This design was run with a modified .lib file in place of the original IHP SG13G2 PDK's. Gate delays, capacitances and power were changed (see the excerpt below), so these are not the results of the original IHP SG13G2. The PDK's .lef, .gds and wire RC files are unchanged.

## src/rtl/inst_fetch_unit_if.sv

```systemverilog
// rtl/inst_fetch_unit_if.sv - instruction memory, IF/ID and redirect signals of the fetch unit
// master: the fetch unit; slave: memory, decode and redirect sources seen together.
interface inst_fetch_unit_if #(
  parameter int PCL = 32
) ();
  logic [PCL-1:0] imem_addr;
  logic [31:0]    imem_data;
  logic           if_valid;
  logic [31:0]    if_inst;
  logic [PCL-1:0] if_pc4;
  logic           id_ready;
  logic           redirect_valid;
  logic [PCL-1:0] redirect_pc;

  modport master (
    output imem_addr,
    input  imem_data,
    output if_valid,
    output if_inst,
    output if_pc4,
    input  id_ready,
    input  redirect_valid,
    input  redirect_pc
  );

  modport slave (
    input  imem_addr,
    output imem_data,
    input  if_valid,
    input  if_inst,
    input  if_pc4,
    output id_ready,
    output redirect_valid,
    output redirect_pc
  );
endinterface

```

## src/rtl/inst_fetch_unit.sv

```systemverilog
// rtl/inst_fetch_unit.sv - PC owner and prefetch queue feeding decode
// Optional FETCH_ALIGN_CHECK_EN: force redirect targets to word alignment and pulse misalign_err.
module inst_fetch_unit #(
  parameter int             PCL      = 32,
  parameter logic [PCL-1:0] RESET_PC = '0,
  parameter logic [31:0]    NOP_INST = 32'h0000_0000,
  parameter int             DEPTH    = 2
) (
  input  logic              clk,
  input  logic              rst_n,
  inst_fetch_unit_if.master bus,
`ifdef FETCH_ALIGN_CHECK_EN
  output logic              misalign_err,
`endif
  output logic [15:0]       fetch_count
);

  localparam int PW = (DEPTH > 2) ? 2 : 1;
  localparam int CW = PW + 1;

  logic [31:0]    inst_q [DEPTH];
  logic [PCL-1:0] pc4_q  [DEPTH];

  logic [PCL-1:0] pc_q, pc_d;
  logic [PW-1:0]  wr_ptr_q, wr_ptr_d;
  logic [PW-1:0]  rd_ptr_q, rd_ptr_d;
  logic [CW-1:0]  count_q, count_d;
  logic [15:0]    fcnt_q, fcnt_d;
  logic [PCL-1:0] pc_plus4;
  logic [PCL-1:0] redirect_tgt;
  logic           head_valid;
  logic           deq;
  logic           push;

  assign head_valid = (count_q != '0);
  assign pc_plus4   = pc_q + PCL'(4);

`ifdef FETCH_ALIGN_CHECK_EN
  logic misalign_q;

  assign redirect_tgt = {bus.redirect_pc[PCL-1:2], 2'b00};
  assign misalign_err = misalign_q;

  always_ff @(posedge clk or negedge rst_n) begin
    if (!rst_n) begin
      misalign_q <= 1'b0;
    end else begin
      misalign_q <= bus.redirect_valid && (bus.redirect_pc[1:0] != 2'b00);
    end
  end
`else
  assign redirect_tgt = bus.redirect_pc;
`endif

  always_comb begin
    deq      = head_valid && bus.id_ready;
    push     = !bus.redirect_valid && ((count_q < CW'(DEPTH)) || deq);
    pc_d     = pc_q;
    wr_ptr_d = wr_ptr_q;
    rd_ptr_d = rd_ptr_q;
    count_d  = count_q;
    fcnt_d   = fcnt_q;
    if (bus.redirect_valid) begin
      // A handshake this cycle is consumed by decode, but the queue is flushed anyway.
      pc_d     = redirect_tgt;
      wr_ptr_d = '0;
      rd_ptr_d = '0;
      count_d  = '0;
    end else begin
      if (push) begin
        pc_d     = pc_plus4;
        wr_ptr_d = wr_ptr_q + PW'(1);
        fcnt_d   = fcnt_q + 16'd1;
      end
      if (deq) begin
        rd_ptr_d = rd_ptr_q + PW'(1);
      end
      count_d = count_q + CW'(push) - CW'(deq);
    end
  end

  always_ff @(posedge clk or negedge rst_n) begin
    if (!rst_n) begin
      pc_q     <= RESET_PC;
      wr_ptr_q <= '0;
      rd_ptr_q <= '0;
      count_q  <= '0;
      fcnt_q   <= '0;
    end else begin
      pc_q     <= pc_d;
      wr_ptr_q <= wr_ptr_d;
      rd_ptr_q <= rd_ptr_d;
      count_q  <= count_d;
      fcnt_q   <= fcnt_d;
    end
  end

  // Entry storage needs no reset: count_q gates every read of it.
  always_ff @(posedge clk) begin
    if (push) begin
      inst_q[wr_ptr_q] <= bus.imem_data;
      pc4_q[wr_ptr_q]  <= pc_plus4;
    end
  end

  assign bus.imem_addr = pc_q;
  assign bus.if_valid  = head_valid;
  assign bus.if_inst   = head_valid ? inst_q[rd_ptr_q] : NOP_INST;
  assign bus.if_pc4    = head_valid ? pc4_q[rd_ptr_q] : '0;
  assign fetch_count   = fcnt_q;

endmodule
```

## src/flat_wrapper.sv

```systemverilog
// flat-port wrapper written by rule: the top's interface ports become plain ports
module inst_fetch_unit_flat 
#(
  parameter int             PCL      = 32,
  parameter logic [PCL-1:0] RESET_PC = '0,
  parameter logic [31:0]    NOP_INST = 32'h0000_0000,
  parameter int             DEPTH    = 2
)
  (clk, rst_n, fetch_count, bus_imem_addr, bus_imem_data, bus_if_valid, bus_if_inst, bus_if_pc4, bus_id_ready, bus_redirect_valid, bus_redirect_pc);
  inst_fetch_unit_if #(.PCL(PCL)) bus_i ();
  input  logic clk;
  input  logic rst_n;
  output logic [15:0] fetch_count;
  output wire logic [$bits(bus_i.imem_addr)-1:0] bus_imem_addr;
  input wire logic [$bits(bus_i.imem_data)-1:0] bus_imem_data;
  output wire logic [$bits(bus_i.if_valid)-1:0] bus_if_valid;
  output wire logic [$bits(bus_i.if_inst)-1:0] bus_if_inst;
  output wire logic [$bits(bus_i.if_pc4)-1:0] bus_if_pc4;
  input wire logic [$bits(bus_i.id_ready)-1:0] bus_id_ready;
  input wire logic [$bits(bus_i.redirect_valid)-1:0] bus_redirect_valid;
  input wire logic [$bits(bus_i.redirect_pc)-1:0] bus_redirect_pc;
  assign bus_imem_addr = bus_i.imem_addr;
  assign bus_i.imem_data = bus_imem_data;
  assign bus_if_valid = bus_i.if_valid;
  assign bus_if_inst = bus_i.if_inst;
  assign bus_if_pc4 = bus_i.if_pc4;
  assign bus_i.id_ready = bus_id_ready;
  assign bus_i.redirect_valid = bus_redirect_valid;
  assign bus_i.redirect_pc = bus_redirect_pc;
  inst_fetch_unit #(.PCL(PCL), .RESET_PC(RESET_PC), .NOP_INST(NOP_INST), .DEPTH(DEPTH)) u_core (.clk(clk), .rst_n(rst_n), .bus(bus_i), .fetch_count(fetch_count));
endmodule
```

## config.mk

```make
export PLATFORM = ihp-sg13g2
export DESIGN_NAME = inst_fetch_unit_flat
export DESIGN_NICKNAME = d
export VERILOG_FILES = /design/src/rtl/inst_fetch_unit_if.sv /design/src/rtl/inst_fetch_unit.sv /design/src/flat_wrapper.sv
export SDC_FILE = /design/constraint.sdc
export NUM_CORES = 1
export LEC_CHECK = 0
export ABC_AREA = 1
export BUFFER_PORTS_ARGS = -buffer_cell sg13g2_buf_2
export CORE_MARGIN = 20
export CORE_UTILIZATION = 50
export DETAILED_ROUTE_END_ITERATION = 8
export GPL_TIMING_DRIVEN = 0
export LIB_FILES = /design/modified/sg13g2_stdcell_typ_1p20V_25C.lib
export PLACE_DENSITY = 0.75
export SLEW_MARGIN = 20
export SYNTH_ARGS = -nofsm -noshare
export SYNTH_HDL_FRONTEND = slang
export SYNTH_SLANG_ARGS = --single-unit
```

## constraint.sdc

```tcl
create_clock -name clk -period 2.5 [get_ports clk]
set_input_delay 0.25 -clock clk [delete_from_list [all_inputs] [get_ports clk]]
set_output_delay 0.25 -clock clk [all_outputs]
set_load 0.05 [all_outputs]
```

## ihp-sg13g2_excerpts/config.mk

```make
# From ihp-sg13g2/config.mk (excerpt)
# A value set with ?= is a default, which the design's own settings replace.
export DONT_USE_CELLS += \
sg13g2_lgcp_1 \
sg13g2_sighold \
sg13g2_slgcp_1 \
sg13g2_dfrbp_2
export IO_PLACER_V ?= Metal2
export IO_PLACER_H ?= Metal3
export MIN_ROUTING_LAYER    ?= Metal2
export MAX_ROUTING_LAYER    ?= Metal5
```

## ihp-sg13g2_excerpts/tech.lef

```lef
# From ihp-sg13g2/lef/sg13g2_tech.lef (excerpt)
LAYER Metal1
  TYPE ROUTING ;
  DIRECTION HORIZONTAL ;
  PITCH 0.42 ;
  WIDTH 0.16 ;
END Metal1
LAYER Metal2
  TYPE ROUTING ;
  DIRECTION VERTICAL ;
  PITCH 0.48 ;
  WIDTH 0.20 ;
END Metal2
LAYER Metal3
  TYPE ROUTING ;
  DIRECTION HORIZONTAL ;
  PITCH 0.42 ;
  WIDTH 0.20 ;
END Metal3
LAYER Metal4
  TYPE ROUTING ;
  DIRECTION VERTICAL ;
  PITCH 0.48 ;
  WIDTH 0.20 ;
END Metal4
LAYER Metal5
  TYPE ROUTING ;
  DIRECTION HORIZONTAL ;
  PITCH 0.42 ;
  WIDTH 0.20 ;
END Metal5
# From ihp-sg13g2/lef/sg13g2_stdcell.lef (excerpt)
SITE CoreSite
  CLASS CORE ;
  SIZE 0.48 BY 3.78 ;
END CoreSite
```

## ihp-sg13g2_excerpts/setRC.tcl

```tcl
# From ihp-sg13g2/setRC.tcl (excerpt)
# Resistance in kohm and capacitance in pF, per um of wire. Final timing uses extracted values instead.
set_layer_rc -layer Metal2 -resistance 2.53519E-03 -capacitance 1.69121E-04
set_layer_rc -layer Metal3 -resistance 1.54329E-03 -capacitance 1.82832E-04
set_layer_rc -layer Metal4 -resistance 6.31424E-04 -capacitance 1.66454E-04
set_layer_rc -layer Metal5 -resistance 6.84051E-04 -capacitance 8.57431E-05
set_wire_rc -signal -resistance 2.07259E-03 -capacitance 1.73072E-04
set_wire_rc -clock -resistance 2.48603E-03 -capacitance 1.44812E-04
```

## ihp-sg13g2_excerpts/modified/cells.lib

```liberty
/* modified .lib: these are not the original PDK's values */
/* An excerpt, not the whole library; the values are the modified ones that the flow read. It holds,
   for a selection of cell families, the type with the most instances after synthesis of run 1. Some
   cells of the worst setup path after synthesis of run 1 are included. Some of that path's arcs
   have their delay table, with only the index points near the path's slews and loads. Further
   tables are examples, with their first few index points only. Everything else is left out. */
/* /design/modified/sg13g2_stdcell_typ_1p20V_25C.lib (modified) */
library (sg13g2_stdcell_typ_1p20V_25C) {
  delay_model : table_lookup;
  capacitive_load_unit (1,pf);
  leakage_power_unit : "1pW";
  time_unit : "1ns";
  voltage_unit : "1V";
  nom_voltage : 1.2;
  power_lut_template (POWER_7x7ds1) {
    variable_1 : input_transition_time;
    variable_2 : total_output_net_capacitance;
  }
  lu_table_template (TIMING_DELAY_7x7ds1) {
    variable_1 : input_net_transition;
    variable_2 : total_output_net_capacitance;
  }
  power_lut_template (passive_POWER_7x1ds1) {
    variable_1 : input_transition_time;
  }
  cell (sg13g2_a21oi_1) {
    area : 9.072;
    cell_leakage_power : 112.187;
    pin (Y) {
      direction : "output";
      function : "!((A1*A2)+B1)";
      max_capacitance : 0.3;
      timing () {
        related_pin : "A1";
        timing_sense : negative_unate;
        timing_type : combinational;
        cell_rise (TIMING_DELAY_7x7ds1) {
          index_1 ("0.0186, 0.0966");
          index_2 ("0.001, 0.0234");
          values ( \
            "0.0558231, 0.212657", \
            "0.0864509, 0.251283" \
          );
        }
      }
    }
    pin (A1) {
      direction : "input";
      capacitance : 0.00382768;
    }
    pin (A2) {
      direction : "input";
      capacitance : 0.00387285;
    }
    pin (B1) {
      direction : "input";
      capacitance : 0.00365543;
    }
  }
  cell (sg13g2_and2_1) {
    area : 9.072;
    cell_leakage_power : 154.123;
    pin (X) {
      direction : "output";
      function : "(A*B)";
      max_capacitance : 0.3;
      timing () {
        related_pin : "A";
        timing_sense : positive_unate;
        timing_type : combinational;
        cell_rise (TIMING_DELAY_7x7ds1) {
          index_1 ("0.0186, 0.0966");
          index_2 ("0.001, 0.0234, 0.039");
          values ( \
            "0.0676235, 0.137784, 0.182361", \
            "0.100457, 0.17161, 0.216109" \
          );
        }
      }
    }
    pin (A) {
      direction : "input";
      capacitance : 0.00282224;
    }
    pin (B) {
      direction : "input";
      capacitance : 0.00281509;
    }
  }
  cell (sg13g2_buf_1) {
    area : 7.2576;
    cell_leakage_power : 120.246;
    pin (X) {
      direction : "output";
      function : "A";
      max_capacitance : 0.3;
      timing () {
        related_pin : "A";
        timing_sense : positive_unate;
        timing_type : combinational;
        cell_rise (TIMING_DELAY_7x7ds1) {
          index_1 ("0.0186, 0.0966, 0.174");
          index_2 ("0.001, 0.0234, 0.039");
          values ( \
            "0.0452278, 0.104937, 0.144591", \
            "0.0755066, 0.135797, 0.175516", \
            "0.0944471, 0.155409, 0.195052" \
          );
        }
      }
    }
    pin (A) {
      direction : "input";
      capacitance : 0.00262553;
    }
  }
  cell (sg13g2_dfrbpq_1) {
    area : 48.9888;
    cell_leakage_power : 668.776;
    pin (Q) {
      direction : "output";
      function : "IQ";
      max_capacitance : 0.3;
      timing () {
        related_pin : "CLK";
        timing_sense : non_unate;
        timing_type : rising_edge;
        cell_rise (TIMING_DELAY_7x7ds1) {
          index_1 ("0.0186, 0.0966");
          index_2 ("0.0648, 0.108");
          values ( \
            "0.343477, 0.46541", \
            "0.382139, 0.504152" \
          );
        }
      }
    }
    pin (CLK) {
      direction : "input";
      capacitance : 0.00282507;
      internal_power () {
        rise_power (passive_POWER_7x1ds1) {
          index_1 ("0.0186, 0.0966, 0.174");
          values ( \
            "0.0110468, 0.0106605, 0.0106869" \
          );
        }
      }
    }
    pin (D) {
      direction : "input";
      capacitance : 0.00144801;
    }
    pin (RESET_B) {
      direction : "input";
      capacitance : 0.00518839;
    }
    ff (IQ,IQN) {
      clear : "RESET_B'";
      clocked_on : "CLK";
      next_state : "D";
    }
  }
  cell (sg13g2_inv_1) {
    area : 5.4432;
    cell_leakage_power : 82.5342;
    pin (Y) {
      direction : "output";
      function : "!(A)";
      max_capacitance : 0.3;
      timing () {
        related_pin : "A";
        timing_sense : negative_unate;
        timing_type : combinational;
        cell_rise (TIMING_DELAY_7x7ds1) {
          index_1 ("0.0186, 0.0966, 0.174");
          index_2 ("0.001, 0.0234");
          values ( \
            "0.0222099, 0.0916887", \
            "0.0430201, 0.137569", \
            "0.053416, 0.173912" \
          );
        }
      }
    }
    pin (A) {
      direction : "input";
      capacitance : 0.00412913;
    }
  }
  cell (sg13g2_mux2_1) {
    area : 18.144;
    cell_leakage_power : 226.632;
    pin (X) {
      direction : "output";
      function : "(!S*A0)+(S*A1)";
      max_capacitance : 0.3;
      timing () {
        related_pin : "A0";
        timing_sense : positive_unate;
        timing_type : combinational;
        cell_rise (TIMING_DELAY_7x7ds1) {
          index_1 ("0.0186, 0.0966, 0.174");
          index_2 ("0.001, 0.0234");
          values ( \
            "0.0598771, 0.1134", \
            "0.0867929, 0.140568", \
            "0.105109, 0.159561" \
          );
        }
      }
    }
    pin (A0) {
      direction : "input";
      capacitance : 0.00261372;
    }
    pin (A1) {
      direction : "input";
      capacitance : 0.00271153;
    }
    pin (S) {
      direction : "input";
      capacitance : 0.00474729;
    }
  }
  cell (sg13g2_nand2_1) {
    area : 7.2576;
    cell_leakage_power : 86.9328;
    pin (Y) {
      direction : "output";
      function : "!(A*B)";
      max_capacitance : 0.3;
      timing () {
        related_pin : "A";
        timing_sense : negative_unate;
        timing_type : combinational;
        cell_rise (TIMING_DELAY_7x7ds1) {
          index_1 ("0.0186, 0.0966");
          index_2 ("0.001, 0.0234");
          values ( \
            "0.0172657, 0.0660138", \
            "0.0332163, 0.0984299" \
          );
        }
      }
      internal_power () {
        related_pin : "B";
        rise_power (POWER_7x7ds1) {
          index_1 ("0.0186, 0.0966, 0.174");
          index_2 ("0.001, 0.0234, 0.039");
          values ( \
            "0.00224424, 0.00241398, 0.00238558", \
            "0.00206872, 0.00225736, 0.00226334", \
            "0.00220257, 0.00218641, 0.00222911" \
          );
        }
      }
    }
    pin (A) {
      direction : "input";
      capacitance : 0.00323224;
    }
    pin (B) {
      direction : "input";
      capacitance : 0.00333549;
    }
  }
  cell (sg13g2_nand2_2) {
    area : 10.8864;
    pin (Y) {
      direction : "output";
      function : "!(A*B)";
      max_capacitance : 0.6;
      timing () {
        related_pin : "A";
        timing_sense : negative_unate;
        timing_type : combinational;
        cell_fall (TIMING_DELAY_7x7ds1) {
          index_1 ("0.174, 0.3294");
          index_2 ("0.001, 0.0468");
          values ( \
            "0.0459491, 0.156441", \
            "0.058015, 0.199437" \
          );
        }
      }
    }
    pin (A) {
      direction : "input";
      capacitance : 0.00626261;
    }
    pin (B) {
      direction : "input";
      capacitance : 0.00639871;
    }
  }
  cell (sg13g2_nand2b_2) {
    area : 14.5152;
    pin (Y) {
      direction : "output";
      function : "!(!A_N*B)";
      max_capacitance : 0.6;
      timing () {
        related_pin : "B";
        timing_sense : negative_unate;
        timing_type : combinational;
        cell_rise (TIMING_DELAY_7x7ds1) {
          index_1 ("0.0966, 0.174, 0.3294");
          index_2 ("0.001, 0.0468");
          values ( \
            "0.0293864, 0.0982163", \
            "0.0361968, 0.12373", \
            "0.0443134, 0.163493" \
          );
        }
      }
    }
    pin (A_N) {
      direction : "input";
      capacitance : 0.00246364;
    }
    pin (B) {
      direction : "input";
      capacitance : 0.00628954;
    }
  }
  cell (sg13g2_nand3_1) {
    area : 9.072;
    pin (Y) {
      direction : "output";
      function : "!(A*B*C)";
      max_capacitance : 0.3;
      timing () {
        related_pin : "A";
        timing_sense : negative_unate;
        timing_type : combinational;
        cell_fall (TIMING_DELAY_7x7ds1) {
          index_1 ("0.0186, 0.0966, 0.174");
          index_2 ("0.001, 0.0234");
          values ( \
            "0.0333865, 0.136985", \
            "0.0527597, 0.164982", \
            "0.0650812, 0.19177" \
          );
        }
      }
    }
    pin (A) {
      direction : "input";
      capacitance : 0.00322534;
    }
    pin (B) {
      direction : "input";
      capacitance : 0.00337063;
    }
    pin (C) {
      direction : "input";
      capacitance : 0.00333667;
    }
  }
  cell (sg13g2_nand4_1) {
    area : 10.8864;
    pin (Y) {
      direction : "output";
      function : "!(A*B*C*D)";
      max_capacitance : 0.3;
      timing () {
        related_pin : "A";
        timing_sense : negative_unate;
        timing_type : combinational;
        cell_fall (TIMING_DELAY_7x7ds1) {
          index_1 ("0.0186, 0.0966");
          index_2 ("0.001, 0.0234");
          values ( \
            "0.0434281, 0.17952", \
            "0.0632957, 0.204821" \
          );
        }
      }
    }
    pin (A) {
      direction : "input";
      capacitance : 0.00321555;
    }
    pin (B) {
      direction : "input";
      capacitance : 0.00337158;
    }
    pin (C) {
      direction : "input";
      capacitance : 0.00339256;
    }
    pin (D) {
      direction : "input";
      capacitance : 0.00335926;
    }
  }
  cell (sg13g2_nor2_1) {
    area : 7.2576;
    cell_leakage_power : 77.9481;
    pin (Y) {
      direction : "output";
      function : "!(A+B)";
      max_capacitance : 0.3;
    }
    pin (A) {
      direction : "input";
      capacitance : 0.00310149;
    }
    pin (B) {
      direction : "input";
      capacitance : 0.00297744;
    }
  }
  cell (sg13g2_nor2b_2) {
    area : 12.7008;
    pin (Y) {
      direction : "output";
      function : "!(A+!B_N)";
      max_capacitance : 0.6;
      timing () {
        related_pin : "A";
        timing_sense : negative_unate;
        timing_type : combinational;
        cell_rise (TIMING_DELAY_7x7ds1) {
          index_1 ("0.0186, 0.0966, 0.174");
          index_2 ("0.001, 0.0468");
          values ( \
            "0.0298002, 0.16191", \
            "0.0497661, 0.196176", \
            "0.0598521, 0.228747" \
          );
        }
      }
    }
    pin (A) {
      direction : "input";
      capacitance : 0.00578508;
    }
    pin (B_N) {
      direction : "input";
      capacitance : 0.00273408;
    }
  }
  cell (sg13g2_o21ai_1) {
    area : 9.072;
    cell_leakage_power : 93.7136;
    pin (Y) {
      direction : "output";
      function : "!((A1+A2)*B1)";
      max_capacitance : 0.3;
      timing () {
        related_pin : "A1";
        timing_sense : negative_unate;
        timing_type : combinational;
        cell_rise (TIMING_DELAY_7x7ds1) {
          index_1 ("0.0186, 0.0966");
          index_2 ("0.001, 0.0234, 0.039");
          values ( \
            "0.05481, 0.183374, 0.271407", \
            "0.0781856, 0.209946, 0.298211" \
          );
        }
      }
      internal_power () {
        related_pin : "B1";
        rise_power (POWER_7x7ds1) {
          index_1 ("0.0186, 0.0966, 0.174");
          index_2 ("0.001, 0.0234");
          values ( \
            "0.00177792, 0.00231708", \
            "0.00161691, 0.00206929", \
            "0.00177258, 0.00191743" \
          );
        }
      }
    }
    pin (A1) {
      direction : "input";
      capacitance : 0.00380985;
    }
    pin (A2) {
      direction : "input";
      capacitance : 0.00377488;
    }
    pin (B1) {
      direction : "input";
      capacitance : 0.00362688;
    }
  }
  cell (sg13g2_tiehi) {
    area : 7.2576;
    cell_leakage_power : 54.0015;
    pin (L_HI) {
      direction : "output";
      function : "1";
    }
  }
  cell (sg13g2_xnor2_1) {
    area : 14.5152;
    cell_leakage_power : 229.825;
    pin (Y) {
      direction : "output";
      function : "!(A^B)";
      max_capacitance : 0.3;
      timing () {
        related_pin : "A";
        timing_sense : non_unate;
        timing_type : combinational;
        cell_rise (TIMING_DELAY_7x7ds1) {
          index_1 ("0.0186, 0.0966, 0.174");
          index_2 ("0.001, 0.0234, 0.039");
          values ( \
            "0.0647314, 0.221834, 0.328853", \
            "0.097506, 0.260114, 0.367566", \
            "0.117866, 0.293177, 0.401557" \
          );
        }
      }
    }
    pin (A) {
      direction : "input";
      capacitance : 0.00697102;
    }
    pin (B) {
      direction : "input";
      capacitance : 0.0063095;
    }
  }
}
```

(results with the modified .lib)
### The excerpt's cells in the synthesized netlist of run 1

Instances and area
* nand2_1: count 212, total area 1538.6 sq um
* o21ai_1: count 183, total area 1660.2 sq um
* dfrbpq_1: count 180, total area 8818.0 sq um
* inv_1: count 135, total area 734.8 sq um
* a21oi_1: count 66, total area 598.8 sq um
* buf_1: count 56, total area 406.4 sq um
* nand3_1: count 49, total area 444.5 sq um
* xnor2_1: count 18, total area 261.3 sq um
* nor2_1: count 17, total area 123.4 sq um
* mux2_1: count 16, total area 290.3 sq um
* nor2b_2: count 6, total area 76.2 sq um
* nand4_1: count 6, total area 65.3 sq um
* and2_1: count 3, total area 27.2 sq um
* nand2b_2: count 2, total area 29.0 sq um
* nand2_2: count 2, total area 21.8 sq um
* tiehi: count 1, total area 7.3 sq um
* other types (8): count 34, total area 375.5 sq um
* all cells: count 986, total area 15478.6 sq um

### Cell delays on the worst setup path before layout of run 1

OpenSTA, ideal clock, no wires.

* path kind: reg2reg
* launch clock arrival: 0.0000 ns

Arcs
* dfrbpq_1: pins CLK to Q, edges rise to rise, input slew 0.0000 ns, fanout 6, load capacitance 0.0756 pF, cell delay 0.3648 ns, output arrival 0.3648 ns
* nand2_2: pins A to Y, edges rise to fall, input slew 0.3186 ns, fanout 2, load capacitance 0.0119 pF, cell delay 0.0904 ns, output arrival 0.4551 ns
* nor2b_2: pins A to Y, edges fall to rise, input slew 0.0706 ns, fanout 4, load capacitance 0.0163 pF, cell delay 0.0903 ns, output arrival 0.5454 ns
* nand4_1: pins A to Y, edges rise to fall, input slew 0.0887 ns, fanout 2, load capacitance 0.0089 pF, cell delay 0.1109 ns, output arrival 0.6563 ns
* nor2b_2: pins A to Y, edges fall to rise, input slew 0.1253 ns, fanout 3, load capacitance 0.0138 pF, cell delay 0.0967 ns, output arrival 0.7531 ns
* nand4_1: pins A to Y, edges rise to fall, input slew 0.0875 ns, fanout 2, load capacitance 0.0089 pF, cell delay 0.1106 ns, output arrival 0.8636 ns
* nor2b_2: pins A to Y, edges fall to rise, input slew 0.1210 ns, fanout 3, load capacitance 0.0107 pF, cell delay 0.0856 ns, output arrival 0.9492 ns
* nand4_1: pins A to Y, edges rise to fall, input slew 0.0759 ns, fanout 2, load capacitance 0.0119 pF, cell delay 0.1262 ns, output arrival 1.0754 ns
* nor2b_2: pins A to Y, edges fall to rise, input slew 0.1443 ns, fanout 2, load capacitance 0.0074 pF, cell delay 0.0786 ns, output arrival 1.1540 ns
* nand4_1: pins A to Y, edges rise to fall, input slew 0.0673 ns, fanout 3, load capacitance 0.0114 pF, cell delay 0.1203 ns, output arrival 1.2743 ns
* nor2b_2: pins A to Y, edges fall to rise, input slew 0.1395 ns, fanout 1, load capacitance 0.0032 pF, cell delay 0.0632 ns, output arrival 1.3375 ns
* nand4_1: pins A to Y, edges rise to fall, input slew 0.0514 ns, fanout 3, load capacitance 0.0116 pF, cell delay 0.1175 ns, output arrival 1.4550 ns
* nor2b_2: pins A to Y, edges fall to rise, input slew 0.1415 ns, fanout 5, load capacitance 0.0173 pF, cell delay 0.1123 ns, output arrival 1.5673 ns
* nand3_1: pins A to Y, edges rise to fall, input slew 0.1024 ns, fanout 4, load capacitance 0.0159 pF, cell delay 0.1293 ns, output arrival 1.6966 ns
* nand2b_2: pins B to Y, edges fall to rise, input slew 0.1359 ns, fanout 3, load capacitance 0.0098 pF, cell delay 0.0479 ns, output arrival 1.7445 ns
* nand3_1: pins A to Y, edges rise to fall, input slew 0.0388 ns, fanout 1, load capacitance 0.0032 pF, cell delay 0.0487 ns, output arrival 1.7932 ns
* nand2_1: pins A to Y, edges fall to rise, input slew 0.0483 ns, fanout 1, load capacitance 0.0014 pF, cell delay 0.0244 ns, output arrival 1.8176 ns

* arrival time: 1.8176 ns
* required time: 2.3827 ns
* setup slack: 0.5651 ns

(results with the modified .lib)
==> results of run 1 <==
[layout make-up]
| type | count | area (um2) | area share (%) |
|---|---|---|---|
| flip-flops and latches | 180 | 8820 | 43.9 |
| multi-input cells | 613 | 5500 | 27.4 |
| repair buffers | 244 | 2100 | 10.4 |
| clock buffers | 61 | 1610 | 8.02 |
| tie cells | 128 | 929 | 4.62 |
| inverters | 135 | 735 | 3.65 |
| plain buffers | 57 | 415 | 2.07 |
[through the flow]
stage | hold WS, ns | std cells | instance area [um2] | power [W]
3_5_place_dp | 0.270 | 1357 | 18500 | 0.00669
6_report | 0.0503 | 1418 | 20100 | 0.0112
2_1_floorplan | 0.259 | 1113 | 16400 | 0.00598
4_1_cts | 0.0153 | 1418 | 20100 | 0.0112
5_1_grt | 0.0262 | 1418 | 20100 | 0.0115
3_3_place_gp | 0.267 | 1292 | 18000 | 0.00657
[how the worst max path moves through the flow]
stage                            startpoint                  end  depth (start not counted)
floorplan           u_core.bus.imem_addr[2]  u_core.pc4_q[1][31]                         16
CTS                 u_core.bus.imem_addr[2]  u_core.pc4_q[0][28]                         16
finish              u_core.bus.imem_addr[2]  u_core.pc4_q[0][28]                         16
global route        u_core.bus.imem_addr[2]  u_core.pc4_q[0][28]                         16
global placement    u_core.bus.imem_addr[2]  u_core.pc4_q[0][28]                         16
detailed placement  u_core.bus.imem_addr[2]  u_core.pc4_q[0][28]                         16
[Yosys cell counts, types with 2 or more instances]
library cell  instances  share of area [%]
nand2_1             212                9.9
inv_1               135                4.7
and2_1                3               0.18
nand2b_2              2               0.19
buf_1                56                2.6
nand3_1              49                2.9
xnor2_1              18                1.7
nand2b_1             11               0.64
nand4_1               6               0.42
a21oi_1              66                3.9
dfrbpq_1            180                 57
xor2_1               11                1.0
o21ai_1             183                 11
nor3_1                3               0.18
mux2_1               16                1.9
nand2_2               2               0.14
nor2b_2               6               0.49
nor2b_1               5               0.29
nor2_1               17               0.80
[layer usage]
metal / GRT usage [%] / vias up / part of all wire [%]
Metal3: 16.7 / 149 / 43
Metal4: 0.678 / 4 / 3.6
Metal1: - / 4042 / -
Metal5: 0 / - / 0.093
Metal2: 26.3 / 3472 / 54
[critical path, cell delays in order (launching register included)]
cell and delay [ns]:
dfrbpq_1 0.31, nand2_2 0.08, nor2b_2 0.11, nand4_1 0.15
nor2b_2 0.12, nand4_1 0.13, nor2b_2 0.11, nand4_1 0.19
nor2b_2 0.10, nand4_1 0.14, nor2b_2 0.07, nand4_1 0.16
nor2b_2 0.13, inv_1 0.10, nand2b_1 0.06, nand3_1 0.12
o21ai_1 0.05
[report_power, final]
| group | switching, W | internal [W] | total, W |
|---|---|---|---|
| Combinational | 0.00111 | 0.000689 | 0.00180 |
| Sequential | 0.000247 | 0.00463 | 0.00487 |
| Clock | 0.000997 | 0.00350 | 0.00450 |
[registers in the layout, summed over array words and instances, names as in the netlist]
name	cells
u_core.inst_q	64
u_core.pc4_q	64
u_core.bus.imem_addr	32
u_core.fetch_count	16
u_core.count_q	2
u_core.rd_ptr_q	1
u_core.wr_ptr_q	1
[logic make-up after synthesis]
logic type,after synthesis,synth area share (%)
mux,16,1.88
xor+xnor,29,2.72
simple gates,318,16.3
buf+inv,192,7.43
compound gates,250,14.7
flops,180,57.0
other cells,1,0.0469
==> results.toml, run 1 <==
[grt]
antenna_found_initial = 0
grt-ovfl-total = 0
track_usage_pct = 10.7
grt_pass1_wl_um = 55500
grt_pass1_vias = 7839
grt_max_degree = 17

[logic_synthesis]
ys_ff_latch = 180
ys_types = 24
syn_area_per_cell_um2 = 15.7
syn_inst = 986
synth_warnings = 1
seq_area_frac_synth_pct = 57.0
yosys_most_used_dff = "dfrbpq_1"
syn_area_um2 = 15500

[run_status]
violations = "fanout limit"
status = "complete, but fails checks"

[final_layout]
final_cell_mix = "nand2_1 (212), buf_2 (192), o21ai_1 (183)"
drive_above_1_share_pct = 17.8
layout.nets = 1476
fill_cells = 1505
diodes = 0
utilization_pct = 67.3
final_common_cell = "nand2_1"
syn_to_final_growth_pct = 29.9

[clock_tree]
clk_latency_ns = 0.36
post_cts_resized = 0
cts_buffers = 49
h-tree-depth = 5
ctsHoldBuffers = 0
clk_path_buf_depth = 3
clock_tree.root_cell = "buf_8"
cts_sinks = 180
path_clk_slew_ns = 0.03
postCtsSetupBuffers = 0
tritoncts = "built"

[floorplan]
taps = 0
ioPinCount = 181
fp.dieW_um = 216
rows = 45
core_area_um2 = 29900
die_h_um = 216
initial_core_util_pct = 51.8
dieArea_um2 = 46600

[hold_path]
hp-class = "primary input to register"
hp-start = "bus_redirect_pc[1]"
holdPathStages = 3
holdPathEnd = "u_core.bus.imem_addr[1]"

[worst_setup_path]
arrival_ns = 2.47
r2r-start = "u_core.bus.imem_addr[2]"
crit_type = "register to register"
rrSetupSlack_ns = 0.25
reg2reg_to = "u_core.pc4_q[0][28]"
crit_required_ns = 2.72
crit_fanout = 6
reg2reg_depth = 16
startpoint_type = "register"
endpoint_kind = "register"

[sta]
rsz0062_at_grt = "no"
min_period_over_period_pct = 90.0
drv_fanout = 1
hold_violations = 0
tns_ns = 0
postLayoutSetupSlackWorst_ns = 0.251
fin_skew_ns = 0.00995
post-route-min-period_ns = 2.25
worst_pin_slew_ns = 0.267
slew_headroom_pct = 89.3
drv_slew = 0
setup_viol = 0
fmax_ghz = 0.445

[place]
pre_cts_slack_ns = 0.325
portBuffers = 179
hpwl_um = 29600
place_congestion = 0.544

[power]
powerDensity_nw_per_um2 = 556
ir_worst_vdd_mv = 11.9
p_leak_nw = 736

[route]
ant_nets = 0
drc = 0
dr_wl_metal4_um = 1350
drt_iter0_markers = 332
dr.pass1.iters = 4
wl_metal2_um = 20200
wl_per_cell_um = 26.5
vias_per_cell = 5.41
vias = 7667
finalWirelength_um = 37500
metal3_length_um = 16000

[flow_run]
cap_violations = 0
No activity file was read; power rests on OpenSTA's default activity.
==> run 2: changes to the inputs <==
--- a/config.mk
+++ b/config.mk
@@ -13,6 +13,7 @@
 export GPL_TIMING_DRIVEN = 0
 export LIB_FILES = /design/modified/sg13g2_stdcell_typ_1p20V_25C.lib
 export PLACE_DENSITY = 0.75
+export REMOVE_ABC_BUFFERS = 1
 export SLEW_MARGIN = 20
 export SYNTH_ARGS = -nofsm -noshare
 export SYNTH_HDL_FRONTEND = slang
(results with the modified .lib)
==> run 2 against run 1 <==
  * The run still ends with fanout limit unresolved
  * Register-to-register slack better by 0.06 ns
  * Clock power is essentially flat
  * Non-clock buffer count decreased by 18
  * Worst setup slack gained 0.022 ns
  * Clock skew decreased by 0.0048 ns
  * Sequential cell count unchanged
  * Sequential share of layout area rose by 0.25 points
  * Sequential power is essentially flat
  * Power decreased by 0.74%
  * Critical path type is now primary input to register
==> results.toml, run 2 (synthesis results as in run 1) <==
[floorplan]
ioPinCount = 181
die_h_um = 216
rows = 45
dieArea_um2 = 46600
fp.dieW_um = 216
initial_core_util_pct = 51.8
core_area_um2 = 29900
taps = 0

[hold_path]
hp-class = "primary input to register"
holdPathStages = 3
hp-start = "bus_redirect_pc[1]"

[clock_tree]
tritoncts = "built"
clk_latency_ns = 0.35
cts_sinks = 180
path_clk_slew_ns = 0.03
cts_buffers = 49
h-tree-depth = 5
clock_tree.root_cell = "buf_8"
clk_path_buf_depth = 3

[place]
portBuffers = 180
place_congestion = 0.564
pre_cts_slack_ns = -0.545
hpwl_um = 26300

[final_layout]
layout.nets = 1458
drive_above_1_share_pct = 18.4
multi_input_area_um2 = 5510
syn_to_final_growth_pct = 29.2
final_common_cell = "nand2_1"
fill_cells = 1497
final_cell_mix = "nand2_1 (211), buf_2 (196), o21ai_1 (183)"
diodes = 0
register_area_um2 = 8820
utilization_pct = 66.9

[worst_setup_path]
crit_fanout = 8
endpoint_kind = "register"
crit_type = "primary input to register"
reg2reg_depth = 17
startpoint = "bus_redirect_valid"
startpoint_type = "primary input"
r2r-start = "u_core.bus.imem_addr[2]"
arrival_ns = 2.45
crit_required_ns = 2.72

[grt]
antenna_found_initial = 0
grt_pass1_wl_um = 50800
track_usage_pct = 9.57
grt-ovfl-total = 0
grt_pass1_vias = 7547
grt_max_degree = 17

[power]
seqPwrFrac_pct = 43.8
p_leak_nw = 744
power_switching_w = 0.00228
finalPower_w = 0.0111
powerDensity_nw_per_um2 = 555
clock_power_share_pct = 40.4
comb_power_share_pct = 15.8
p_int_w = 0.00881
ir_worst_vdd_mv = 6.92
swShare_pct = 20.6

[sta]
fmax_ghz = 0.449
whs_ns = 0.0506
slew_headroom_pct = 89.8
worst_pin_slew_ns = 0.256
rsz0062_at_grt = "no"
drv_slew = 0
post-route-min-period_ns = 2.23
fin_skew_ns = 0.00517
setup_viol = 0
hold_violations = 0
min_period_over_period_pct = 89.1
drv_fanout = 1
postLayoutSetupSlackWorst_ns = 0.274

[route]
vias = 7375
vias_per_cell = 5.27
drt_iter0_markers = 304
dr.pass1.iters = 4
drc = 0
ant_nets = 0
wl_per_cell_um = 24.0
finalWirelength_um = 33600

[run_status]
status = "complete, but fails checks"
violations = "fanout limit"

[flow_run]
cap_violations = 0
## run 2: changes by cell type in the layout (fill, tap and decap cells not counted), sizes merged
cell / previous run / this run
buf: 362 / 344
## run 2: layer usage
layer / wire, um / vias up / track usage (%) / part of all wire, %
Metal3: 15500 / 106 / 15.9 / 46
Metal4: 711 / 0 / 0.124 / 2.1
Metal5: 0 / - / 0 / 0
Metal2: 17300 / 3271 / 23.0 / 52
Metal1: - / 3998 / - / -
## run 2: repair_timing
item | 4_1_cts | 5_1_grt
endpoints found under the setup margin | 5 | 16
hold buffers | 0 | 0
hold endpoints to repair | 0 | 0
gates resized for setup | 2 | 3
setup buffers | 0 | 1
## run 2: critical path, stage by stage
cell,delay (ns)
buf_2,0.05
buf_1,0.18
buf_2,0.18
inv_1,0.16
nand2_2,0.12
inv_1,0.06
buf_1,0.19
buf_2,0.18
nand2_1,0.14
buf_1,0.16
inv_1,0.12
buf_2,0.16
buf_1,0.18
buf_2,0.16
nand3_1,0.09
o21ai_1,0.05
## run 2: layout make-up
class,instances,share of cell area (%)
Sequential cell,180,44.1
Multi-Input combinational cell,613,27.5
Timing Repair Buffer,283,12.0
Clock buffer,61,8.07
Tie cell,128,4.65
Inverter,135,3.67
## run 2: metrics by stage
stage,std cells,area (um2),setup TNS [ns]
6_report,1400,20000,0
5_1_grt,1400,20000,0
4_1_cts,1399,20000,0
3_5_place_dp,1338,18400,-5.22
3_3_place_gp,1236,17600,-280.96
2_1_floorplan,1056,16000,-55.03
## run 2: path summary, 6_finish.rpt
| check | end | slack [ns] |
|---|---|---|
| worst max-delay path | u_core.pc4_q[0][28] | 0.27 |
| worst min-delay path | u_core.bus.imem_addr[1] | 0.05 |
| worst max register to register | u_core.pc4_q[0][28] | 0.31 |
| worst min register to register | u_core.inst_q[1][26] | 0.27 |
| max in group asynchronous | u_core.bus.imem_addr[10] | 1.64 |
| min in group asynchronous | u_core.bus.imem_addr[30] | 0.31 |
## run 2: power groups by stage
stage / clock, W / sequential, W / combinational [W]
6_report: 0.00448 / 0.00486 / 0.00175
5_1_grt: 0.00465 / 0.00490 / 0.00189
4_1_cts: 0.00451 / 0.00486 / 0.00176
3_5_place_dp: 0 / 0.00489 / 0.00175
3_3_place_gp: 0 / 0.00487 / 0.00170
2_1_floorplan: 0 / 0.00502 / 0.000947
==> run 3: changes to the inputs <==
--- a/config.mk
+++ b/config.mk
@@ -5,7 +5,6 @@
 export SDC_FILE = /design/constraint.sdc
 export NUM_CORES = 1
 export LEC_CHECK = 0
-export ABC_AREA = 1
 export BUFFER_PORTS_ARGS = -buffer_cell sg13g2_buf_2
 export CORE_MARGIN = 20
 export CORE_UTILIZATION = 50
(results with the modified .lib)
==> run 3 against run 2 <==
  * Via count fell by 4.6%
  * Critical path depth shrank 6
  * Critical path type is now register to register
  * Final area increased by 1.5%
  * Highest routed layer unchanged
  * Combinational power increased by 9%
  * Count of clock-buffer cells in the layout is the same
  * The flow still finishes with violations (fanout limit)
  * Non-clock buffer count down 4
==> results.toml, run 3 <==
[run_status]
status = "complete, but fails checks"
violations = "fanout limit"

[floorplan]
fp.dieW_um = 219
dieArea_um2 = 48100
rows = 46
die_h_um = 219
taps = 0
core_area_um2 = 31100
ioPinCount = 181
initial_core_util_pct = 51.6

[route]
ant_nets = 0
wl_per_cell_um = 26.6
finalWirelength_um = 34300
vias_per_cell = 5.46
drc = 0
dr.pass1.iters = 4
drt_iter0_markers = 239
vias = 7035

[logic_synthesis]
syn_inst = 895
synth_top_cell_area_share_pct = 54.9
ys_types = 26
synth_largest_area_cell = "dfrbpq_1"
synth_area_leaders = "dfrbpq_1 (55%), mux2_1 (8.1%), nand2_1 (6.6%), a21oi_1 (5.3%), xor2_1 (4.2%)"
ys_ff_latch = 180
synth.most_common_cell = "dfrbpq_1"
synth_warnings = 1
synth_commonest_cells = "dfrbpq_1 (180), nand2_1 (147), a21oi_1 (94), mux2_1 (72), nand2b_1 (64)"
seq_area_frac_synth_pct = 54.9
yosys_most_used_dff = "dfrbpq_1"
syn_area_um2 = 16100
syn_area_per_cell_um2 = 18.0

[sta]
hold_violations = 0
min_period_over_period_pct = 85.2
rsz0062_at_grt = "no"
fmax_ghz = 0.470
slew_headroom_pct = 84.7
whs_ns = 0.0420
worst_pin_slew_ns = 0.385
fin_skew_ns = 0.00630
drv_fanout = 1
post-route-min-period_ns = 2.13
tns_ns = 0
setup_viol = 0
drv_slew = 0

[final_layout]
final_cell_mix = "buf_2 (192), dfrbpq_1 (180), nand2_1 (147)"
syn_to_final_growth_pct = 26.4
layout.nets = 1347
final_common_cell = "buf_2"
fill_cells = 1568
drive_above_1_share_pct = 19.2
design_area_um2 = 20300
diodes = 0

[place]
portBuffers = 180
place_area_um2 = 18700
place_congestion = 0.565
hpwl_um = 26200

[clock_tree]
postCtsSetupBuffers = 0
clock_tree.root_cell = "buf_8"
clk_latency_ns = 0.35
tritoncts = "built"
clk_path_buf_depth = 3
post_cts_resized = 0
h-tree-depth = 5
path_clk_slew_ns = 0.03
ctsHoldBuffers = 0
cts_sinks = 180
cts_buffers = 49

[worst_setup_path]
crit_fanout = 8
endpoint_kind = "register"
crit_required_ns = 2.73
startpoint_type = "register"
crit_type = "register to register"
arrival_ns = 2.36

[grt]
grt-ovfl-total = 0
track_usage_pct = 9.44
grt_max_degree = 17
grt_pass1_wl_um = 52000
antenna_found_initial = 0
grt_pass1_vias = 7453

[power]
powerDensity_nw_per_um2 = 557
p_leak_nw = 805
finalPower_w = 0.0113
ir_worst_vdd_mv = 11.3

[hold_path]
hp-class = "primary input to register"

[flow_run]
cap_violations = 0
## run 3: kinds of logic after synthesis
kind of cell | count (synthesis) | synth area share (%)
XOR/XNOR | 77 | 6.96
AND/OR/NAND/NOR | 330 | 17.0
AO/OA/AOI/OAI | 154 | 8.73
other | 1 | 0.0452
buffers and inverters | 81 | 4.30
multiplexers | 72 | 8.13
flip-flops | 180 | 54.9
## run 3: routing by layer
metal | wire (um) | up-vias | track usage, %
Metal3 | 15800 | 71 | 15.6
Metal5 | 0 | - | 0
Metal1 | - | 3784 | -
Metal2 | 18000 | 3180 | 22.7
Metal4 | 477 | 0 | 0.156
## run 3: final timing paths
| kind | start | end | slack (ns) | depth (start not counted) |
|---|---|---|---|---|
| min | bus_redirect_pc[11] | u_core.bus.imem_addr[11] | 0.04 | 3 |
| max reg2reg | u_core.count_q[1] | u_core.inst_q[1][20] | 0.37 | 10 |
| max | u_core.count_q[1] | u_core.inst_q[1][20] | 0.37 | 10 |
| min in group asynchronous | rst_n | u_core.bus.imem_addr[23] | 0.23 | 2 |
| max in group asynchronous | rst_n | u_core.fetch_count[0] | 1.71 | 4 |
| min reg2reg | u_core.pc4_q[1][15] | u_core.pc4_q[1][15] | 0.27 | 2 |
## run 3: cell type report
| class | count | area, um2 | area share [%] |
|---|---|---|---|
| flip-flops and latches | 180 | 8820 | 43.4 |
| multi-input cells | 633 | 6550 | 32.3 |
| repair buffers | 279 | 2350 | 11.6 |
| clock buffers | 61 | 1610 | 7.94 |
| tie cells | 128 | 929 | 4.58 |
| inverters | 8 | 43.5 | 0.214 |
## run 3: power by group
part / switching, W / internal [W] / total, W
sequential: 0.000265 / 0.00464 / 0.00490
combinational: 0.00108 / 0.000827 / 0.00191
clock: 0.000988 / 0.00350 / 0.00449
total: 0.00233 / 0.00897 / 0.0113
## run 3: through the flow
stage	std cells	util, %	setup WS, ns
2_1_floorplan	949	-	-1.75
3_3_place_gp	1129	57.7	-4.41
3_5_place_dp	1228	60.0	0.295
4_1_cts	1289	65.2	0.317
5_1_grt	1289	65.2	0.147
6_report	1289	65.2	0.371
## run 3: critical path: stages (launching register included)
cell,delay [ns]
dfrbpq_1,0.22
nor2b_2,0.12
buf_1,0.15
buf_1,0.21
nor2_1,0.13
nand2_1,0.12
buf_1,0.16
buf_1,0.25
buf_1,0.25
buf_1,0.23
mux2_1,0.16
